==> src/rtl/hazard_fwd_if.sv <==
// Bundle between the pipeline datapath and the hazard/forwarding controller.
// The master side is the pipeline; the slave side is the controller.
interface hazard_fwd_if #(
  parameter int unsigned RW = 5
);
  logic          enable;
  logic          dmem_wait;
  logic          imem_wait;
  logic [RW-1:0] id_rs;
  logic [RW-1:0] id_rt;
  logic          id_use_rs;
  logic          id_use_rt;
  logic          id_branch;
  logic          id_mc;
  logic [RW-1:0] id_mc_wreg;
  logic          ex_regwrite;
  logic [RW-1:0] ex_wreg;
  logic          ex_is_load;
  logic          mem_regwrite;
  logic [RW-1:0] mem_wreg;
  logic          wb_regwrite;
  logic [RW-1:0] wb_wreg;
  logic          pc_write;
  logic          ifid_write;
  logic          bubble;
  logic          pipe_en;
  logic          imem_en;
  logic [1:0]    fwd_a;
  logic [1:0]    fwd_b;
  logic          mc_busy;
  logic          mc_done;

  modport master (
    output enable, dmem_wait, imem_wait, id_rs, id_rt, id_use_rs, id_use_rt,
           id_branch, id_mc, id_mc_wreg, ex_regwrite, ex_wreg, ex_is_load,
           mem_regwrite, mem_wreg, wb_regwrite, wb_wreg,
    input  pc_write, ifid_write, bubble, pipe_en, imem_en, fwd_a, fwd_b,
           mc_busy, mc_done
  );

  modport slave (
    input  enable, dmem_wait, imem_wait, id_rs, id_rt, id_use_rs, id_use_rt,
           id_branch, id_mc, id_mc_wreg, ex_regwrite, ex_wreg, ex_is_load,
           mem_regwrite, mem_wreg, wb_regwrite, wb_wreg,
    output pc_write, ifid_write, bubble, pipe_en, imem_en, fwd_a, fwd_b,
           mc_busy, mc_done
  );
endinterface

==> src/rtl/hazard_fwd_unit.sv <==
// Hazard detection and operand forwarding for the 5-stage mMIPS pipeline:
// load-use stalls, multi-cycle-op scoreboard and a branch-bubble FSM.
module hazard_fwd_unit #(
  parameter int unsigned RW       = 5,
  parameter bit          FWD_EN   = 1'b1,
  parameter int unsigned BR_SLOTS = 1,
  parameter int unsigned MC_LAT   = 4
) (
  input  logic         clk,
  input  logic         rst,
  hazard_fwd_if.slave  bus
);

  localparam int unsigned BR_W = 2;
  localparam int unsigned MC_W = 4;
  localparam logic [1:0] FWD_RF  = 2'b00;
  localparam logic [1:0] FWD_EXM = 2'b01;
  localparam logic [1:0] FWD_MWB = 2'b10;

  typedef enum logic {ST_RUN, ST_BR} state_t;

  state_t          state_q, state_d;
  logic [BR_W-1:0] br_cnt_q, br_cnt_d;
  logic            mc_busy_q, mc_busy_d;
  logic [MC_W-1:0] mc_cnt_q, mc_cnt_d;
  logic [RW-1:0]   mc_wreg_q, mc_wreg_d;
  logic            mc_done_q, mc_done_d;

  logic adv, wait_any;
  logic ex_a, ex_b, mem_a, mem_b, wb_a, wb_b, mc_a, mc_b;
  logic data_stall, struct_stall, stall;
  logic [1:0] fwd_a_c, fwd_b_c;

  function automatic logic hit(input logic use_r, input logic [RW-1:0] r,
                               input logic [RW-1:0] w, input logic we);
    return use_r && (r != '0) && (r == w) && we;
  endfunction

  // Source-operand matches, stall decision and forwarding selects
  always_comb begin
    adv      = bus.enable & ~bus.dmem_wait & ~bus.imem_wait;
    wait_any = bus.dmem_wait | bus.imem_wait;
    ex_a  = hit(bus.id_use_rs, bus.id_rs, bus.ex_wreg,  bus.ex_regwrite);
    ex_b  = hit(bus.id_use_rt, bus.id_rt, bus.ex_wreg,  bus.ex_regwrite);
    mem_a = hit(bus.id_use_rs, bus.id_rs, bus.mem_wreg, bus.mem_regwrite);
    mem_b = hit(bus.id_use_rt, bus.id_rt, bus.mem_wreg, bus.mem_regwrite);
    wb_a  = hit(bus.id_use_rs, bus.id_rs, bus.wb_wreg,  bus.wb_regwrite);
    wb_b  = hit(bus.id_use_rt, bus.id_rt, bus.wb_wreg,  bus.wb_regwrite);
    mc_a  = hit(bus.id_use_rs, bus.id_rs, mc_wreg_q, mc_busy_q);
    mc_b  = hit(bus.id_use_rt, bus.id_rt, mc_wreg_q, mc_busy_q);
    if (FWD_EN) data_stall = (bus.ex_is_load & (ex_a | ex_b)) | mc_a | mc_b;
    else        data_stall = ex_a | ex_b | mem_a | mem_b | wb_a | wb_b | mc_a | mc_b;
    struct_stall = bus.id_mc & mc_busy_q & ~mc_done_q;
    stall        = data_stall | struct_stall;
    fwd_a_c = FWD_RF;
    fwd_b_c = FWD_RF;
    if (FWD_EN) begin
      if (ex_a)       fwd_a_c = FWD_EXM;
      else if (mem_a) fwd_a_c = FWD_MWB;
      if (ex_b)       fwd_b_c = FWD_EXM;
      else if (mem_b) fwd_b_c = FWD_MWB;
    end
  end

  // State register
  always_ff @(posedge clk) begin
    if (rst) begin
      state_q   <= ST_RUN;
      br_cnt_q  <= '0;
      mc_busy_q <= 1'b0;
      mc_cnt_q  <= '0;
      mc_wreg_q <= '0;
      mc_done_q <= 1'b0;
    end else begin
      state_q   <= state_d;
      br_cnt_q  <= br_cnt_d;
      mc_busy_q <= mc_busy_d;
      mc_cnt_q  <= mc_cnt_d;
      mc_wreg_q <= mc_wreg_d;
      mc_done_q <= mc_done_d;
    end
  end

  // Next state: everything holds unless the pipeline advances
  always_comb begin
    state_d   = state_q;
    br_cnt_d  = br_cnt_q;
    mc_busy_d = mc_busy_q;
    mc_cnt_d  = mc_cnt_q;
    mc_wreg_d = mc_wreg_q;
    mc_done_d = mc_done_q;
    if (adv) begin
      case (state_q)
        ST_RUN: if (!stall && bus.id_branch) begin
          state_d  = ST_BR;
          br_cnt_d = BR_W'(BR_SLOTS);
        end
        ST_BR: if (br_cnt_q == BR_W'(1)) begin
          state_d  = ST_RUN;
          br_cnt_d = '0;
        end else begin
          br_cnt_d = br_cnt_q - BR_W'(1);
        end
      endcase
      mc_done_d = 1'b0;
      if (state_q == ST_RUN && !stall && bus.id_mc) begin
        mc_busy_d = 1'b1;
        mc_cnt_d  = MC_W'(MC_LAT);
        mc_wreg_d = bus.id_mc_wreg;
      end else if (mc_busy_q) begin
        if (mc_cnt_q == MC_W'(1)) begin
          mc_busy_d = 1'b0;
          mc_cnt_d  = '0;
          mc_done_d = 1'b1;
        end else begin
          mc_cnt_d = mc_cnt_q - MC_W'(1);
        end
      end
    end
  end

  // Pipeline controls by priority: reset/disable, wait, stall, BR, branch, normal
  always_comb begin
    bus.pc_write   = 1'b0;
    bus.ifid_write = 1'b0;
    bus.bubble     = 1'b0;
    bus.pipe_en    = 1'b0;
    bus.imem_en    = 1'b0;
    bus.fwd_a      = FWD_RF;
    bus.fwd_b      = FWD_RF;
    if (!rst && bus.enable) begin
      bus.fwd_a = fwd_a_c;
      bus.fwd_b = fwd_b_c;
      if (wait_any) begin
        bus.bubble  = stall;
        bus.imem_en = ~bus.dmem_wait;
      end else if (stall) begin
        bus.bubble  = 1'b1;
        bus.pipe_en = 1'b1;
      end else if (state_q == ST_BR) begin
        bus.bubble   = 1'b1;
        bus.pc_write = 1'b1;
        bus.imem_en  = 1'b1;
        bus.pipe_en  = 1'b1;
      end else if (bus.id_branch) begin
        bus.ifid_write = 1'b1;
        bus.pipe_en    = 1'b1;
      end else begin
        bus.pc_write   = 1'b1;
        bus.ifid_write = 1'b1;
        bus.imem_en    = 1'b1;
        bus.pipe_en    = 1'b1;
      end
    end
  end

  assign bus.mc_busy = mc_busy_q;
  assign bus.mc_done = mc_done_q;

endmodule

==> src/flat_wrapper.sv <==
// flat-port wrapper written by rule: the top's interface ports become plain ports
module hazard_fwd_unit_flat 
#(
  parameter int unsigned RW       = 5,
  parameter bit          FWD_EN   = 1'b1,
  parameter int unsigned BR_SLOTS = 1,
  parameter int unsigned MC_LAT   = 4
)
  (clk, rst, bus_enable, bus_dmem_wait, bus_imem_wait, bus_id_rs, bus_id_rt, bus_id_use_rs, bus_id_use_rt, bus_id_branch, bus_id_mc, bus_id_mc_wreg, bus_ex_regwrite, bus_ex_wreg, bus_ex_is_load, bus_mem_regwrite, bus_mem_wreg, bus_wb_regwrite, bus_wb_wreg, bus_pc_write, bus_ifid_write, bus_bubble, bus_pipe_en, bus_imem_en, bus_fwd_a, bus_fwd_b, bus_mc_busy, bus_mc_done);
  hazard_fwd_if #(.RW(RW)) bus_i ();
  input  logic clk;
  input  logic rst;
  input wire logic [$bits(bus_i.enable)-1:0] bus_enable;
  input wire logic [$bits(bus_i.dmem_wait)-1:0] bus_dmem_wait;
  input wire logic [$bits(bus_i.imem_wait)-1:0] bus_imem_wait;
  input wire logic [$bits(bus_i.id_rs)-1:0] bus_id_rs;
  input wire logic [$bits(bus_i.id_rt)-1:0] bus_id_rt;
  input wire logic [$bits(bus_i.id_use_rs)-1:0] bus_id_use_rs;
  input wire logic [$bits(bus_i.id_use_rt)-1:0] bus_id_use_rt;
  input wire logic [$bits(bus_i.id_branch)-1:0] bus_id_branch;
  input wire logic [$bits(bus_i.id_mc)-1:0] bus_id_mc;
  input wire logic [$bits(bus_i.id_mc_wreg)-1:0] bus_id_mc_wreg;
  input wire logic [$bits(bus_i.ex_regwrite)-1:0] bus_ex_regwrite;
  input wire logic [$bits(bus_i.ex_wreg)-1:0] bus_ex_wreg;
  input wire logic [$bits(bus_i.ex_is_load)-1:0] bus_ex_is_load;
  input wire logic [$bits(bus_i.mem_regwrite)-1:0] bus_mem_regwrite;
  input wire logic [$bits(bus_i.mem_wreg)-1:0] bus_mem_wreg;
  input wire logic [$bits(bus_i.wb_regwrite)-1:0] bus_wb_regwrite;
  input wire logic [$bits(bus_i.wb_wreg)-1:0] bus_wb_wreg;
  output wire logic [$bits(bus_i.pc_write)-1:0] bus_pc_write;
  output wire logic [$bits(bus_i.ifid_write)-1:0] bus_ifid_write;
  output wire logic [$bits(bus_i.bubble)-1:0] bus_bubble;
  output wire logic [$bits(bus_i.pipe_en)-1:0] bus_pipe_en;
  output wire logic [$bits(bus_i.imem_en)-1:0] bus_imem_en;
  output wire logic [$bits(bus_i.fwd_a)-1:0] bus_fwd_a;
  output wire logic [$bits(bus_i.fwd_b)-1:0] bus_fwd_b;
  output wire logic [$bits(bus_i.mc_busy)-1:0] bus_mc_busy;
  output wire logic [$bits(bus_i.mc_done)-1:0] bus_mc_done;
  assign bus_i.enable = bus_enable;
  assign bus_i.dmem_wait = bus_dmem_wait;
  assign bus_i.imem_wait = bus_imem_wait;
  assign bus_i.id_rs = bus_id_rs;
  assign bus_i.id_rt = bus_id_rt;
  assign bus_i.id_use_rs = bus_id_use_rs;
  assign bus_i.id_use_rt = bus_id_use_rt;
  assign bus_i.id_branch = bus_id_branch;
  assign bus_i.id_mc = bus_id_mc;
  assign bus_i.id_mc_wreg = bus_id_mc_wreg;
  assign bus_i.ex_regwrite = bus_ex_regwrite;
  assign bus_i.ex_wreg = bus_ex_wreg;
  assign bus_i.ex_is_load = bus_ex_is_load;
  assign bus_i.mem_regwrite = bus_mem_regwrite;
  assign bus_i.mem_wreg = bus_mem_wreg;
  assign bus_i.wb_regwrite = bus_wb_regwrite;
  assign bus_i.wb_wreg = bus_wb_wreg;
  assign bus_pc_write = bus_i.pc_write;
  assign bus_ifid_write = bus_i.ifid_write;
  assign bus_bubble = bus_i.bubble;
  assign bus_pipe_en = bus_i.pipe_en;
  assign bus_imem_en = bus_i.imem_en;
  assign bus_fwd_a = bus_i.fwd_a;
  assign bus_fwd_b = bus_i.fwd_b;
  assign bus_mc_busy = bus_i.mc_busy;
  assign bus_mc_done = bus_i.mc_done;
  hazard_fwd_unit #(.RW(RW), .FWD_EN(FWD_EN), .BR_SLOTS(BR_SLOTS), .MC_LAT(MC_LAT)) u_core (.clk(clk), .rst(rst), .bus(bus_i));
endmodule
==> config.mk <==
export PLATFORM = ihp-sg13g2
export DESIGN_NAME = hazard_fwd_unit_flat
export DESIGN_NICKNAME = d
export VERILOG_FILES = /design/src/rtl/hazard_fwd_if.sv /design/src/rtl/hazard_fwd_unit.sv /design/src/flat_wrapper.sv
export SDC_FILE = /design/constraint.sdc
export NUM_CORES = 1
export LEC_CHECK = 0
export CAP_MARGIN = 20
export CORE_ASPECT_RATIO = 1.1
export CORE_MARGIN = 20
export CORE_UTILIZATION = 45
export CTS_BUF_LIST = sg13g2_buf_4 sg13g2_buf_8 sg13g2_buf_16
export DETAILED_ROUTE_END_ITERATION = 7
export DONT_BUFFER_PORTS = 1
export GPL_ROUTABILITY_DRIVEN = 1
export HOLD_SLACK_MARGIN = 0.03
export SYNTH_ARGS = -nofsm -noshare
export SYNTH_HDL_FRONTEND = slang
export SYNTH_SLANG_ARGS = --single-unit
==> constraint.sdc <==
create_clock -name clk -period 1.9 [get_ports clk]
set_input_delay 0.38 -clock clk [delete_from_list [all_inputs] [get_ports clk]]
set_output_delay 0.38 -clock clk [all_outputs]
set_load 0.01 [all_outputs]
==> ihp-sg13g2_excerpts/config.mk <==
# Some lines of ihp-sg13g2/config.mk
# A value set with ?= is a default, which the design's own settings replace.
export DONT_USE_CELLS += \
sg13g2_lgcp_1 \
sg13g2_sighold \
sg13g2_slgcp_1 \
sg13g2_dfrbp_2
export IO_PLACER_V ?= Metal2
export IO_PLACER_H ?= Metal3
export CORE_MARGIN ?= 17.5
export PLACE_DENSITY ?= 0.65
export MIN_ROUTING_LAYER    ?= Metal2
export MAX_ROUTING_LAYER    ?= Metal5
==> ihp-sg13g2_excerpts/tech.lef <==
# Some lines of ihp-sg13g2/lef/sg13g2_tech.lef
LAYER Metal1
  TYPE ROUTING ;
  DIRECTION HORIZONTAL ;
  PITCH 0.42 ;
  WIDTH 0.16 ;
END Metal1
LAYER Metal2
  TYPE ROUTING ;
  DIRECTION VERTICAL ;
  PITCH 0.48 ;
  WIDTH 0.20 ;
END Metal2
LAYER Metal3
  TYPE ROUTING ;
  DIRECTION HORIZONTAL ;
  PITCH 0.42 ;
  WIDTH 0.20 ;
END Metal3
LAYER Metal4
  TYPE ROUTING ;
  DIRECTION VERTICAL ;
  PITCH 0.48 ;
  WIDTH 0.20 ;
END Metal4
LAYER Metal5
  TYPE ROUTING ;
  DIRECTION HORIZONTAL ;
  PITCH 0.42 ;
  WIDTH 0.20 ;
END Metal5
# Some lines of ihp-sg13g2/lef/sg13g2_stdcell.lef
SITE CoreSite
  CLASS CORE ;
  SIZE 0.48 BY 3.78 ;
END CoreSite
==> ihp-sg13g2_excerpts/setRC.tcl <==
# Some lines of ihp-sg13g2/setRC.tcl
# kohm/um and pF/um, for estimates until the routed wires are extracted.
set_layer_rc -layer Metal2 -resistance 2.53519E-03 -capacitance 1.69121E-04
set_layer_rc -layer Metal3 -resistance 1.54329E-03 -capacitance 1.82832E-04
set_layer_rc -layer Metal4 -resistance 6.31424E-04 -capacitance 1.66454E-04
set_layer_rc -layer Metal5 -resistance 6.84051E-04 -capacitance 8.57431E-05
set_wire_rc -signal -resistance 2.07259E-03 -capacitance 1.73072E-04
set_wire_rc -clock -resistance 2.48603E-03 -capacitance 1.44812E-04
==> ihp-sg13g2_excerpts/cells.lib <==
/* An excerpt, not the whole library; the values are those that the flow read. It holds, for a
   selection of cell families, the type with the most total area after synthesis of run 1. Some
   cells of the worst setup path after synthesis of run 1 are included. Some of that path's arcs
   have their delay table, with only the index points near the path's slews and loads. Where several
   tables fit an arc's edges, the slowest sets its delay; tables that set no delay on this path are
   left out. The other tables are samples, cut to their first index points. Other cells, attributes
   and tables are omitted. */
/* ihp-sg13g2/lib/sg13g2_stdcell_typ_1p20V_25C.lib */
library (sg13g2_stdcell_typ_1p20V_25C) {
  delay_model : table_lookup;
  capacitive_load_unit (1,pf);
  leakage_power_unit : "1pW";
  time_unit : "1ns";
  voltage_unit : "1V";
  nom_temperature : 25;
  nom_voltage : 1.2;
  operating_conditions (sg13g2_stdcell_typ_1p20V_25C) {
    process : 1;
    temperature : 25;
    voltage : 1.2;
  }
  lu_table_template (TIMING_DELAY_7x7ds1) {
    variable_1 : input_net_transition;
    variable_2 : total_output_net_capacitance;
  }
  power_lut_template (passive_POWER_7x1ds1) {
    variable_1 : input_transition_time;
  }
  cell (sg13g2_a21oi_1) {
    area : 9.072;
    cell_leakage_power : 114.477;
    pin (Y) {
      direction : "output";
      function : "!((A1*A2)+B1)";
      max_capacitance : 0.3;
    }
    pin (A1) {
      direction : "input";
      capacitance : 0.00301392;
      rise_capacitance : 0.00298592;
      fall_capacitance : 0.00304192;
    }
    pin (A2) {
      direction : "input";
      capacitance : 0.00304949;
      rise_capacitance : 0.00309582;
      fall_capacitance : 0.00300316;
    }
    pin (B1) {
      direction : "input";
      capacitance : 0.00287829;
      rise_capacitance : 0.0029488;
      fall_capacitance : 0.00280779;
    }
  }
  cell (sg13g2_a21oi_2) {
    area : 14.5152;
    pin (Y) {
      direction : "output";
      function : "!((A1*A2)+B1)";
      max_capacitance : 0.6;
      timing () {
        related_pin : "A2";
        timing_sense : negative_unate;
        timing_type : combinational;
        cell_fall (TIMING_DELAY_7x7ds1) {
          index_1 ("0.0966, 0.174");
          index_2 ("0.001, 0.0468, 0.078");
          values ( \
            "0.0687005, 0.175312, 0.239961", \
            "0.0866366, 0.20758, 0.274904" \
          );
        }
      }
    }
    pin (A1) {
      direction : "input";
      capacitance : 0.00581304;
      rise_capacitance : 0.00575811;
      fall_capacitance : 0.00586796;
    }
    pin (A2) {
      direction : "input";
      capacitance : 0.00608028;
      rise_capacitance : 0.00617136;
      fall_capacitance : 0.0059892;
    }
    pin (B1) {
      direction : "input";
      capacitance : 0.00564011;
      rise_capacitance : 0.00578165;
      fall_capacitance : 0.00549856;
    }
  }
  cell (sg13g2_a22oi_1) {
    area : 10.8486;
    pin (Y) {
      direction : "output";
      function : "!((A1*A2)+(B1*B2))";
      max_capacitance : 0.3;
      timing () {
        related_pin : "B1";
        timing_sense : negative_unate;
        timing_type : combinational;
        when : "(A1 * !A2)";
        cell_rise (TIMING_DELAY_7x7ds1) {
          index_1 ("0.0186, 0.0966");
          index_2 ("0.001, 0.0234, 0.039");
          values ( \
            "0.0570122, 0.189285, 0.279486", \
            "0.0875936, 0.225227, 0.315707" \
          );
        }
      }
    }
    pin (A1) {
      direction : "input";
      capacitance : 0.00310361;
      rise_capacitance : 0.00308057;
      fall_capacitance : 0.00312665;
    }
    pin (A2) {
      direction : "input";
      capacitance : 0.00309569;
      rise_capacitance : 0.00314706;
      fall_capacitance : 0.00304433;
    }
    pin (B1) {
      direction : "input";
      capacitance : 0.00303787;
      rise_capacitance : 0.00317505;
      fall_capacitance : 0.0029007;
    }
    pin (B2) {
      direction : "input";
      capacitance : 0.00301539;
      rise_capacitance : 0.00307879;
      fall_capacitance : 0.002952;
    }
  }
  cell (sg13g2_buf_4) {
    area : 14.5152;
    pin (X) {
      direction : "output";
      function : "A";
      max_capacitance : 1.2;
      timing () {
        related_pin : "A";
        timing_sense : positive_unate;
        timing_type : combinational;
        cell_fall (TIMING_DELAY_7x7ds1) {
          index_1 ("0.0186, 0.0966");
          index_2 ("0.001, 0.0936, 0.156");
          values ( \
            "0.0624446, 0.126646, 0.162059", \
            "0.0998451, 0.165055, 0.200625" \
          );
        }
      }
    }
    pin (A) {
      direction : "input";
      capacitance : 0.00370215;
      rise_capacitance : 0.0038592;
      fall_capacitance : 0.00354511;
    }
  }
  cell (sg13g2_dfrbpq_1) {
    area : 48.9888;
    cell_leakage_power : 510.516;
    pin (Q) {
      direction : "output";
      function : "IQ";
      max_capacitance : 0.3;
    }
    pin (CLK) {
      direction : "input";
      capacitance : 0.00276968;
      rise_capacitance : 0.00296935;
      fall_capacitance : 0.00253673;
      internal_power () {
        rise_power (passive_POWER_7x1ds1) {
          index_1 ("0.0186, 0.0966");
          values ( \
            "0.0110468, 0.0106605" \
          );
        }
      }
    }
    pin (D) {
      direction : "input";
      capacitance : 0.00141962;
      rise_capacitance : 0.00140953;
      fall_capacitance : 0.00142972;
    }
    pin (RESET_B) {
      direction : "input";
      capacitance : 0.00508666;
      rise_capacitance : 0.00509659;
      fall_capacitance : 0.00507838;
    }
    ff (IQ,IQN) {
      clear : "RESET_B'";
      clocked_on : "CLK";
      next_state : "D";
    }
  }
  cell (sg13g2_nand2_1) {
    area : 7.2576;
    cell_leakage_power : 81.2456;
    pin (Y) {
      direction : "output";
      function : "!(A*B)";
      max_capacitance : 0.3;
    }
    pin (A) {
      direction : "input";
      capacitance : 0.00288593;
      rise_capacitance : 0.00292764;
      fall_capacitance : 0.00284422;
    }
    pin (B) {
      direction : "input";
      capacitance : 0.00297812;
      rise_capacitance : 0.00309603;
      fall_capacitance : 0.0028602;
    }
  }
  cell (sg13g2_nor4_2) {
    area : 21.7728;
    pin (Y) {
      direction : "output";
      function : "!(A+B+C+D)";
      max_capacitance : 0.6;
      timing () {
        related_pin : "A";
        timing_sense : negative_unate;
        timing_type : combinational;
        cell_rise (TIMING_DELAY_7x7ds1) {
          index_1 ("0.0186, 0.0966");
          index_2 ("0.001, 0.0468");
          values ( \
            "0.111204, 0.386114", \
            "0.13666, 0.41212" \
          );
        }
      }
    }
    pin (A) {
      direction : "input";
      capacitance : 0.00575888;
      rise_capacitance : 0.00569235;
      fall_capacitance : 0.0058254;
    }
    pin (B) {
      direction : "input";
      capacitance : 0.00571716;
      rise_capacitance : 0.00569981;
      fall_capacitance : 0.0057345;
    }
    pin (C) {
      direction : "input";
      capacitance : 0.00567206;
      rise_capacitance : 0.00570015;
      fall_capacitance : 0.00564397;
    }
    pin (D) {
      direction : "input";
      capacitance : 0.00553397;
      rise_capacitance : 0.00571868;
      fall_capacitance : 0.00534926;
    }
  }
  cell (sg13g2_o21ai_1) {
    area : 9.072;
    cell_leakage_power : 126.64;
    pin (Y) {
      direction : "output";
      function : "!((A1+A2)*B1)";
      max_capacitance : 0.3;
    }
    pin (A1) {
      direction : "input";
      capacitance : 0.00337155;
      rise_capacitance : 0.00346418;
      fall_capacitance : 0.00327892;
    }
    pin (A2) {
      direction : "input";
      capacitance : 0.0033406;
      rise_capacitance : 0.00352754;
      fall_capacitance : 0.00315366;
    }
    pin (B1) {
      direction : "input";
      capacitance : 0.00320963;
      rise_capacitance : 0.00329962;
      fall_capacitance : 0.00311964;
    }
  }
  cell (sg13g2_xor2_1) {
    area : 14.5152;
    cell_leakage_power : 184.817;
    pin (X) {
      direction : "output";
      function : "(A^B)";
      max_capacitance : 0.3;
    }
    pin (A) {
      direction : "input";
      capacitance : 0.00574527;
      rise_capacitance : 0.00581365;
      fall_capacitance : 0.00567688;
    }
    pin (B) {
      direction : "input";
      capacitance : 0.00513561;
      rise_capacitance : 0.00521677;
      fall_capacitance : 0.00505445;
    }
  }
}
# The excerpt's cells in the synthesized netlist of run 1
# synth_cells_by_type
cell_type,count,total_area_um2
dfrbpq_1,14,685.8
xor2_1,23,333.8
o21ai_1,14,127.0
nand2_1,17,123.4
a21oi_1,13,117.9
nor4_2,3,65.3
a22oi_1,4,43.4
a21oi_2,2,29.0
buf_4,2,29.0
other types (17),77,720.3
all cells,169,2275.1

# Worst setup path after synthesis of run 1, arc by arc
# Ideal clock, no wire load.
# synth_launch
path_kind,input-to-output
input_arrival_ns,0.3800
# synth_path_arcs
cell_type,arc,edges,input_transition_ns,load_cap_pF,cell_delay_ns
nor4_2,A to Y,fall to rise,0.0000,0.0092,0.1543
a221oi_1,A2 to Y,rise to fall,0.1379,0.0029,0.1103
a22oi_1,B1 to Y,fall to rise,0.0777,0.0062,0.1117
a21oi_2,A2 to Y,rise to fall,0.0982,0.0068,0.0827
buf_4,A to X,fall to fall,0.0476,0.0368,0.1014
nor2_1,A to Y,fall to rise,0.0432,0.0111,0.1096
a21oi_1,A1 to Y,rise to fall,0.1129,0.0028,0.0816
nor3_1,C to Y,fall to rise,0.0537,0.0100,0.1477
# synth_capture
arrival_ns,1.2792
required_time_ns,1.5200
slack_ns,0.2408

==> key figures, run 1 <==
Setup path
  – Cell Chain, Critical Path: nor4_2 > a221oi_1 > a22oi_1 > a21oi_2 > nor2_1 > a21oi_1 > nor3_1
  – Cells on worst reg2reg path: 7
  – Reg-to-reg slack, setup: between 0.5 and 0.6 ns
  – Arrival time worst endpoint: roughly 1.4 ns
  – Max FO, Critical Path: 6
  – Startpoint type of the worst setup path: primary input
  – Critical Path RT: roughly 1.5 ns
  – Worst reg2reg path startpoint: u_core.mc_wreg_q[3]
  – CP Class: primary input to output port
  – CP Capture Type: output port
  – Worst path slowest cell: nor3_1
  – Reg2reg end: u_core.mc_cnt_q[3]
  – CP peak stage delay: around 0.19 ns

Run
  – Max Cap Viol: 0

Clocking
  – CTS resizes: 0
  – CTS tree: built
  – H-tree depth: 1
  – Root Buffer: buf_4
  – Clock Sinks: 14
  – CTS Buf Count: 3
  – Clock tree buffer depth: 2
  – Hold buffers post-CTS: 0
  – Clock latency on the worst-skew pair: 0.17 ns
  – Clock slew at reported path FFs: 0.05 ns
  – Post-CTS Setup Inserts: 0

Hold path
  – Hold Startpoint: rst
  – Hold Path Class: primary input to flip-flop
  – Min-Delay Path Depth: 1
  – Hold EP: u_core.mc_wreg_q[3]

Timing
  – RSZ-0062 raised after global routing: no
  – Final worst path period need: 1.778 ns
  – Final setup TNS: 0 ns
  – Slew headroom: between 80% and 90%
  – Slew @ Worst Pin: between 0.2 and 0.3 ns
  – Fin crit share: 93.60%
  – Max-slew violations: 0
  – Final-report hold violation count: 0
  – Final setup viols: 0
  – Final hold slack: 0.2549 ns
  – Fmax: 0.5623 GHz
  – Setup Skew: ~0.0028 ns
  – Max-fanout violation count: 0

Detailed routing
  – Metal2 Wirelength: 2.446 mm
  – Post-DR wirelength/cell: between 20 and 30 µm
  – Vias: 1142
  – Wire length on Metal4: 71 µm
  – DR vias/cell: 6.207
  – WL final: 4.817 mm
  – TritonRoute pass-1 iters: 4
  – First-iteration detailed-routing DRC count: a little over 40
  – WL Metal3: 2.299 mm
  – Residual DRC: 0
  – Post-route ant nets: 0

Place
  – Post-detail-place hpwl: 4.271 mm
  – PortBufs: 0
  – Final Wtd Congestion: 0.5030
  – Placed insts: 181

Global routing
  – Vias in the first global route: 1136
  – Largest net degree at the start of global routing: 14
  – Initial antenna violation count: 0
  – Global router's overall resource usage: 5.369%
  – Gr ovfl total: 0
  – First-pass GRT wire length: 7.120 mm

Synthesis
  – Synth Register Bits: 14
  – Post-synthesis sequential area ratio: 30.15%
  – Post-Syn Area: 2275 µm²
  – Post-synthesis cell count: 169
  – Netlist cell types: 26
  – Syn_area_per_cell: 13.46 µm²
  – Synth Warn #: 1

Floorplan
  – Initial Utilization: 47.14%
  – Full die area: approximately 12000 µm²
  – Row cnt: 19
  – Chip height: 114.6 µm
  – IO Pins: 54
  – Tap cells: 0
  – Die width: 107.8 µm
  – CORE AREA: 4826 µm²

Pwr
  – Leak Pwr: 154.6 nW
  – Total power: 595.2 µW
  – PwrDens: 248.9 nW/µm²
  – Max rail drop VDD: 0.001468 V

Cells and area
  – Share of layout cells above drive strength 1: between 5 and 6%
  – # fillers: 310
  – Final std cells w/o fill: 184
  – N_diodes: 0
  – Layout Area Growth over Synthesis: 5.104%
  – Nets: 229

Outcome
  – Status: finished clean
==> cell usage after synthesis <==
library cell / instances / area share [%]
nor3_1: 6 / 2.4
nor3_2: 1 / 0.72
a22oi_1: 4 / 1.9
a21oi_2: 2 / 1.3
buf_4: 2 / 1.3
nor2b_1: 3 / 1.2
a221oi_1: 3 / 1.9
tiehi: 1 / 0.32
nand2_1: 17 / 5.4
and2_1: 10 / 4.0
nor2_1: 11 / 3.5
a21oi_1: 13 / 5.2
nor2_2: 1 / 0.48
xor2_1: 23 / 15
a21o_1: 2 / 1.1
nand4_1: 3 / 1.4
nor4_1: 6 / 2.9
nor4_2: 3 / 2.9
xnor2_1: 6 / 3.8
inv_1: 13 / 3.1
o21ai_1: 14 / 5.6
dfrbpq_1: 14 / 30
nand3_1: 1 / 0.40
buf_1: 1 / 0.32
and3_1: 3 / 1.7
or2_1: 6 / 2.4
==> state kept, by name, summed over array words and instances (netlist names) <==
register,count
u_core.br_cnt_q,2
u_core.bus.mc_busy,1
u_core.bus.mc_done,1
u_core.mc_cnt_q,4
u_core.mc_wreg_q,5
u_core.state_q,1
==> layout make-up <==
cell class              count  area, µm²  area share (%)
inverters                  13      70.76           2.959
flip-flops and latches     14      685.8           28.68
multi-input cells         138       1475           61.68
tie cells                  14      101.6           4.249
repair buffers              2      14.52          0.6070
clock buffers               3      43.55           1.821
==> cell usage in the layout, fill, tap and decap left out, drive strengths merged, types with 4 or more instances in the layout <==
cell,count
a21oi,15
nor4,9
xnor2,6
nor3,7
nand2,17
inv,13
o21ai,14
tiehi,14
a22oi,4
nor2,12
and2,10
dfrbpq,14
xor2,23
or2,6
buf,5
==> critical path, delay by kind of cell <==
family	cells	cell delay [ns]
AND/OR/NAND/NOR	3	0.52
AO/OA/AOI/OAI	4	0.50
==> logic make-up after synthesis <==
family / after synthesis / share of synthesized area [%]
buf+inv: 16 / 4.705
simple gates: 71 / 29.35
flops: 14 / 30.15
xor+xnor: 29 / 18.50
other cells: 1 / 0.3190
compound gates: 38 / 16.98
==> stage by stage <==
step                area [µm²]  worst slack (ns)  utilization, %
floorplan                 2370            0.2408               -
finish                    2391            0.1217           49.55
detailed placement        2348            0.1206           48.65
CTS                       2391            0.1086           49.55
global placement          2348            0.1455           48.65
global route              2391           0.02437           49.55
==> per-layer routing <==
| metal | share of wire (%) | track usage (%) | vias up |
|---|---|---|---|
| Metal4 | 1.5 | 0 | 0 |
| Metal2 | 51 | 13.52 | 523 |
| Metal5 | 0 | 0 | - |
| Metal3 | 48 | 8.542 | 13 |
| Metal1 | - | - | 606 |
==> worst max path at each step <==
stage	start	end	cells past startpoint
2_1_floorplan	bus_id_rt[1]	bus_imem_en	8
3_3_place_gp	bus_id_rt[1]	bus_imem_en	7
3_5_place_dp	bus_id_rt[1]	bus_imem_en	7
4_1_cts	bus_id_rt[1]	bus_imem_en	7
5_1_grt	bus_id_rt[1]	bus_imem_en	7
6_report	bus_id_rt[1]	bus_imem_en	7
==> report_power, final <==
part | switching [mW] | internal (mW) | total, mW
clock | 0.0576 | 0.0583 | 0.116
sequential | 0.00413 | 0.405 | 0.409
combinational | 0.0375 | 0.0330 | 0.0705
Note: power is estimated with default switching activity, not from simulation.
==> run 2: changes to the inputs <==
- PLACE_DENSITY_LB_ADDON: unset -> 0.3
==> run 2 against run 1 <==
Register-to-register slack got worse by 0.08 ns. Global-route usage rose by 0.17 points. Sequential share of layout area fell by 0.26 points. Final area rose by 0.91%. Via count rose by 6.7%. Clock power barely moved. Highest routed layer unchanged. Sequential power barely moved. Combinational power rose by 4.1%. Critical path depth did not move. Non-clock buffer count rose by 2. Hold slack improved by 0.0012 ns. Utilization rose by 0.45 points.
==> key figures, run 2 (synthesis results as in run 1) <==
Outcome
  – Status: finished clean

Timing
  – Final setup TNS: 0 ns (unchanged)
  – Final worst path period need: 1.776 ns (-0.002190 ns)
  – Slew @ Worst Pin: 0.3136 ns (+0.01435 ns)
  – Final setup viols: 0 (unchanged)
  – Setup Skew: 0.003354 ns (+0.0005502 ns)
  – Fin worst setup slack: 0.1239 ns (+0.002190 ns)
  – Max-fanout violation count: 0 (unchanged)
  – Final-report hold violation count: 0 (unchanged)
  – Fmax: 0.5630 GHz (+0.12%)
  – Max-slew violations: 0 (unchanged)
  – Slew headroom: 87.49% (-0.57 points)
  – Fin crit share: 93.48% (-0.12 points)

Floorplan
  – Tap cells: 0 (unchanged)
  – Initial Utilization: 47.14% (unchanged)
  – Full die area: 12350 µm² (unchanged)
  – Chip height: 114.6 µm (unchanged)
  – CORE AREA: 4826 µm² (unchanged)
  – Die width: 107.8 µm (unchanged)
  – Row cnt: 19 (unchanged)
  – IO Pins: 54 (unchanged)

Global routing
  – Vias in the first global route: 1146 (+0.88%)
  – Global router's overall resource usage: 5.543% (+0.17 points)
  – Initial antenna violation count: 0 (unchanged)
  – First-pass GRT wire length: 7.437 mm (+4.5%)
  – Gr ovfl total: 0 (unchanged)
  – Largest net degree at the start of global routing: 14 (unchanged)

Pwr
  – Leak Pwr: 151.4 nW (-2.1%)
  – PwrDens: 246.9 nW/µm² (-0.80%)
  – Total power: 595.9 µW (+0.10%)
  – Max rail drop VDD: 0.002782 V (+90%)

Detailed routing
  – DR vias/cell: 6.554 (+5.6%)
  – WL final: 5.003 mm (+3.9%)
  – Post-DR wirelength/cell: 26.90 µm (+2.7%)
  – Residual DRC: 0 (unchanged)
  – First-iteration detailed-routing DRC count: 60 (+46%)
  – Post-route ant nets: 0 (unchanged)
  – Vias: 1219 (+6.7%)
  – TritonRoute pass-1 iters: 4 (unchanged)

Clocking
  – CTS Buf Count: 3 (unchanged)
  – Hold buffers post-CTS: 0 (unchanged)
  – H-tree depth: 1 (unchanged)
  – Clock slew at reported path FFs: 0.05 ns (about the same)
  – Root Buffer: buf_4
  – CTS tree: built
  – Clock tree buffer depth: 2 (unchanged)
  – Clock Sinks: 14 (unchanged)
  – Clock latency on the worst-skew pair: 0.17 ns (about the same)

Setup path
  – CP delay by family, top: simple AND/OR/NAND/NOR gates
  – Max FO, Critical Path: 5 (-1)
  – Critical Path RT: 1.52 ns (about the same)
  – Bufs and invs on worst path: 0 (unchanged)
  – Arrival time worst endpoint: 1.40 ns (about the same)
  – CP peak stage delay: 0.18 ns (about the same)
  – Most frequent CP cell: nor2_1
  – CP Capture Type: output port
  – CP Class: primary input to output port
  – Cell Chain, Critical Path: nor4_2 > a221oi_1 > a22oi_1 > nor2_1 > nor2_1 > a21oi_1 > nor3_2
  – Startpoint type of the worst setup path: primary input
  – Worst path slowest cell: nor4_2
  – Reg-to-reg slack, setup: 0.51 ns (-0.08 ns)

Cells and area
  – # fillers: 322 (+3.9%)
  – Most common cell after layout, fill and taps aside: xor2_1
  – Layout Area Growth over Synthesis: 6.060%
  – Core Util, Final: 50.00% (+0.45 points)
  – Regs by FF count: u_core.mc_wreg_q x5, u_core.mc_cnt_q x4, u_core.br_cnt_q x2
  – Nets: 231 (+0.87%)
  – N_diodes: 0 (unchanged)
  – Most frequent cells in the layout: xor2_1, nand2_1, o21ai_1, dfrbpq_1, tiehi
  – Biggest register: u_core.mc_wreg_q
  – Largest register FFs: 5 (unchanged)
  – Share of layout cells above drive strength 1: 5.914% (+0.48 points)

Hold path
  – Hold Path Class: primary input to flip-flop

Place
  – Post-detail-place hpwl: 4.386 mm (+2.7%)
  – PortBufs: 0 (unchanged)
  – Pre-CTS setup slack: 0.09053 ns (-0.03009 ns)
  – Final Wtd Congestion: 0.4813 (-4.3%)

Run
  – Max Cap Viol: 0 (unchanged)
-- run 2: cell count changes in the layout (fill, tap and decap cells not counted) --
cell and change:
buf_1 +2, nor3_1 -1, nor3_2 +1
-- run 2: area by class of cell --
type	count	area, µm²	share of cell area (%)
Multi-Input combinational cell	138	1482	61.43
Sequential cell	14	685.8	28.42
Tie cell	14	101.6	4.211
Inverter	13	70.76	2.932
Clock buffer	3	43.55	1.805
Timing Repair Buffer	4	29.03	1.203
-- run 2: stage by stage --
| step | instances | hold slack [ns] | instance area (µm²) |
|---|---|---|---|
| 2_1_floorplan | 182 | 0.2852 | 2370 |
| 3_3_place_gp | 182 | 0.3039 | 2355 |
| 3_5_place_dp | 182 | 0.3175 | 2355 |
| 4_1_cts | 185 | 0.2563 | 2399 |
| 5_1_grt | 186 | 0.2510 | 2413 |
| 6_report | 186 | 0.2561 | 2413 |
-- run 2: worst paths after layout --
| path | start | endpoint | depth (start not counted) |
|---|---|---|---|
| worst max-delay path | bus_id_rt[1] | bus_imem_en | 7 |
| worst min-delay path | rst | u_core.br_cnt_q[1] | 1 |
| worst max register to register | u_core.mc_wreg_q[0] | u_core.mc_cnt_q[3] | 8 |
| worst min register to register | u_core.br_cnt_q[0] | u_core.br_cnt_q[0] | 2 |
-- run 2: repair_timing --
| item | CTS | global route |
|---|---|---|
| setup endpoints to repair | 0 | 1 |
| resized for setup | 0 | 1 |
| setup buffers | 0 | 1 |
-- run 2: metal layers --
layer   global-route usage [%]  wire, µm  vias up
Metal1                       -         -      612
Metal3                   7.535      2117       37
Metal5                       0         0        -
Metal4                       0       223        0
Metal2                   15.65      2662      570
-- run 2: report_power, final --
| group | internal, mW | switching [mW] |
|---|---|---|
| registers | 0.405 | 0.00419 |
| logic | 0.0334 | 0.0399 |
| clock network | 0.0582 | 0.0551 |
| total | 0.496 | 0.0992 |
-- run 2: worst register-to-register path, stage by stage, from the launching register on --
cell	delay, ns
dfrbpq_1	0.21
xor2_1	0.12
nor3_1	0.11
nand4_1	0.15
a21oi_2	0.10
buf_1	0.15
buf_1	0.17
nor2_2	0.12
nor3_1	0.12
==> run 3: changes to the inputs <==
- CORE_MARGIN: 20 -> 25
==> run 3 against run 2 <==
Utilization fell by 0.15 points. Maximum frequency rose by 1.1%. Register-to-register slack improved by 0.06 ns. Via count fell by 3.9%. Clock power rose by 4%. First-iteration DRC count fell by 6.7%. Critical endpoint is now bus_pc_write.
==> key figures, run 3 (synthesis results as in run 1) <==
Floorplan
  – Row cnt: 19 (unchanged)
  – CORE AREA: 4826 µm² (unchanged)
  – Tap cells: 0 (unchanged)
  – Full die area: 14670 µm² (+19%)
  – Chip height: 124.6 µm (+8.7%)
  – IO Pins: 54 (unchanged)
  – Die width: 117.8 µm (+9.3%)
  – Initial Utilization: 47.14% (unchanged)

Global routing
  – Largest net degree at the start of global routing: 14 (unchanged)
  – First-pass GRT wire length: 8.215 mm (+10%)
  – Gr ovfl total: 0 (unchanged)
  – Vias in the first global route: 1227 (+7.1%)
  – Global router's overall resource usage: 4.996% (-0.55 points)
  – Initial antenna violation count: 0 (unchanged)

Hold path
  – Hold Path Class: primary input to flip-flop

Detailed routing
  – Post-DR wirelength/cell: 28.59 µm (+6.3%)
  – Vias: 1171 (-3.9%)
  – DR vias/cell: 6.330 (-3.4%)
  – First-iteration detailed-routing DRC count: 56 (-6.7%)
  – Metal2 Wirelength: 2.768 mm (+4.0%)
  – Post-route ant nets: 0 (unchanged)
  – WL final: 5.290 mm (+5.7%)
  – TritonRoute pass-1 iters: 4 (unchanged)
  – Wire length on Metal4: 138 µm (-38%)
  – WL Metal3: 2.383 mm (+13%)
  – Residual DRC: 0 (unchanged)

Place
  – Post-detail-place hpwl: 4.633 mm (+5.6%)
  – Pre-CTS setup slack: 0.1416 ns (+0.05110 ns)
  – PortBufs: 0 (unchanged)
  – Final Wtd Congestion: 0.5804 (+21%)
  – Placed insts: 182 (unchanged)

Clocking
  – Hold buffers post-CTS: 0 (unchanged)
  – Clock Sinks: 14 (unchanged)
  – H-tree depth: 1 (unchanged)
  – Clock slew at reported path FFs: 0.05 ns (about the same)
  – Clock tree buffer depth: 2 (unchanged)
  – Clock latency on the worst-skew pair: 0.18 ns (about the same)
  – Root Buffer: buf_4
  – CTS tree: built
  – CTS Buf Count: 3 (unchanged)
  – Post-CTS Setup Inserts: 0 (unchanged)

Pwr
  – Clock power frac: 19.7% (+0.7 points)
  – PwrDens: 248.9 nW/µm² (+0.82%)
  – NetSw: 102.6 µW (+3.4%)
  – Sequential share of power: 68.2% (-0.5 points)
  – Switching Fraction: 17.13% (+0.47 points)
  – Combinational group share of total power: 12.0% (-0.3 points)
  – Leak Pwr: 156.8 nW (+3.6%)
  – P_int: 496.2 µW (about the same)
  – Max rail drop VDD: 0.001757 V (-37%)

Outcome
  – Status: finished clean

Cells and area
  – Nets: 230 (-0.43%)
  – N_diodes: 0 (unchanged)
  – Layout Area Growth over Synthesis: 5.741%
  – # fillers: 304 (-5.6%)
  – Final std cells w/o fill: 185 (-0.54%)
  – Largest register FFs: 5 (unchanged)
  – FF+latch area: 685.8 µm² (unchanged)
  – Most frequent cells in the layout: xor2_1, nand2_1, o21ai_1, dfrbpq_1, tiehi
  – Multi-input gate area: 1482 µm² (unchanged)
  – Most common cell after layout, fill and taps aside: xor2_1
  – Share of layout cells above drive strength 1: 5.946% (+0.032 points)
  – Biggest register: u_core.mc_wreg_q
  – Regs by FF count: u_core.mc_wreg_q x5, u_core.mc_cnt_q x4, u_core.br_cnt_q x2

Timing
  – Final setup TNS: 0 ns (unchanged)
  – Max-fanout violation count: 0 (unchanged)
  – Final setup viols: 0 (unchanged)
  – Final worst path period need: 1.757 ns (-0.01911 ns)
  – RSZ-0062 raised after global routing: no
  – Final hold slack: 0.2515 ns (-0.004643 ns)
  – Max-slew violations: 0 (unchanged)
  – Slew headroom: 87.15% (-0.34 points)
  – Fin worst setup slack: 0.1430 ns (+0.01911 ns)
  – Fmax: 0.5691 GHz (+1.1%)
  – Slew @ Worst Pin: 0.3221 ns (+0.008478 ns)
  – Setup Skew: 0.002400 ns (-0.0009547 ns)
  – Fin crit share: 92.48% (-1.0 points)
  – Final-report hold violation count: 0 (unchanged)

Setup path
  – Critical Path RT: 1.52 ns (about the same)
  – Max FO, Critical Path: 5 (unchanged)
  – Arrival time worst endpoint: 1.38 ns (-0.02 ns)
  – CP Class: primary input to output port
  – Startpoint type of the worst setup path: primary input
  – CP Capture Type: output port

Run
  – Max Cap Viol: 0 (unchanged)
==> run 3: cell count changes in the layout (fill, tap and decap cells not counted) <==
cell / previous run / this run
buf_1: 4 / 3
==> run 3: layer usage <==
| layer | vias up | share of wire, % | global-route usage, % |
|---|---|---|---|
| Metal3 | 27 | 45 | 7.567 |
| Metal2 | 536 | 52 | 12.98 |
| Metal5 | - | 0 | 0 |
| Metal1 | 608 | - | - |
| Metal4 | 0 | 2.6 | 0.06333 |
==> run 3: power by group through the flow <==
| stage | Sequential (mW) | Combinational (mW) | Clock (mW) |
|---|---|---|---|
| global placement | 0.414 | 0.0677 | 0 |
| finish | 0.409 | 0.0721 | 0.118 |
| detailed placement | 0.415 | 0.0703 | 0 |
| floorplan | 0.413 | 0.0615 | 0 |
| CTS | 0.409 | 0.0707 | 0.119 |
| global route | 0.409 | 0.0807 | 0.130 |
==> run 3: critical path, cell delays in order <==
cell and delay [ns]:
nor4_2 0.18, a221oi_1 0.16, a22oi_1 0.17, nor2_1 0.09
nor2_1 0.11, buf_1 0.12, and3_1 0.16
==> run 3: path summary, 6_finish.rpt <==
check	endpoint	slack, ns	cells past startpoint	from
setup reg to reg	u_core.mc_cnt_q[3]	0.57	7	u_core.mc_wreg_q[3]
hold / removal	u_core.mc_wreg_q[2]	0.25	1	rst
setup / recovery	bus_pc_write	0.14	7	bus_id_rt[1]
hold reg to reg	u_core.br_cnt_q[0]	0.33	2	u_core.br_cnt_q[0]
==> run 3: cell type report <==
type	instances	share of cell area, %
Sequential cell	14	28.51
Multi-Input combinational cell	138	61.61
Tie cell	14	4.223
Inverter	13	2.941
Timing Repair Buffer	3	0.9050
Clock buffer	3	1.810
==> run 3: stage by stage <==
stage | cell area (µm²) | util (%) | total power, mW
after detailed placement | 2355 | 48.80 | 0.4848
final | 2406 | 49.85 | 0.5989
after global routing | 2406 | 49.85 | 0.6193
after global placement | 2355 | 48.80 | 0.4820
after CTS | 2399 | 49.70 | 0.5983
after floorplan | 2370 | - | 0.4748
==> run 3: timing repair <==
action                                 CTS  global route
endpoints found under the hold margin    0             0
gates resized for setup                  0             1
setup endpoints to repair                0             1
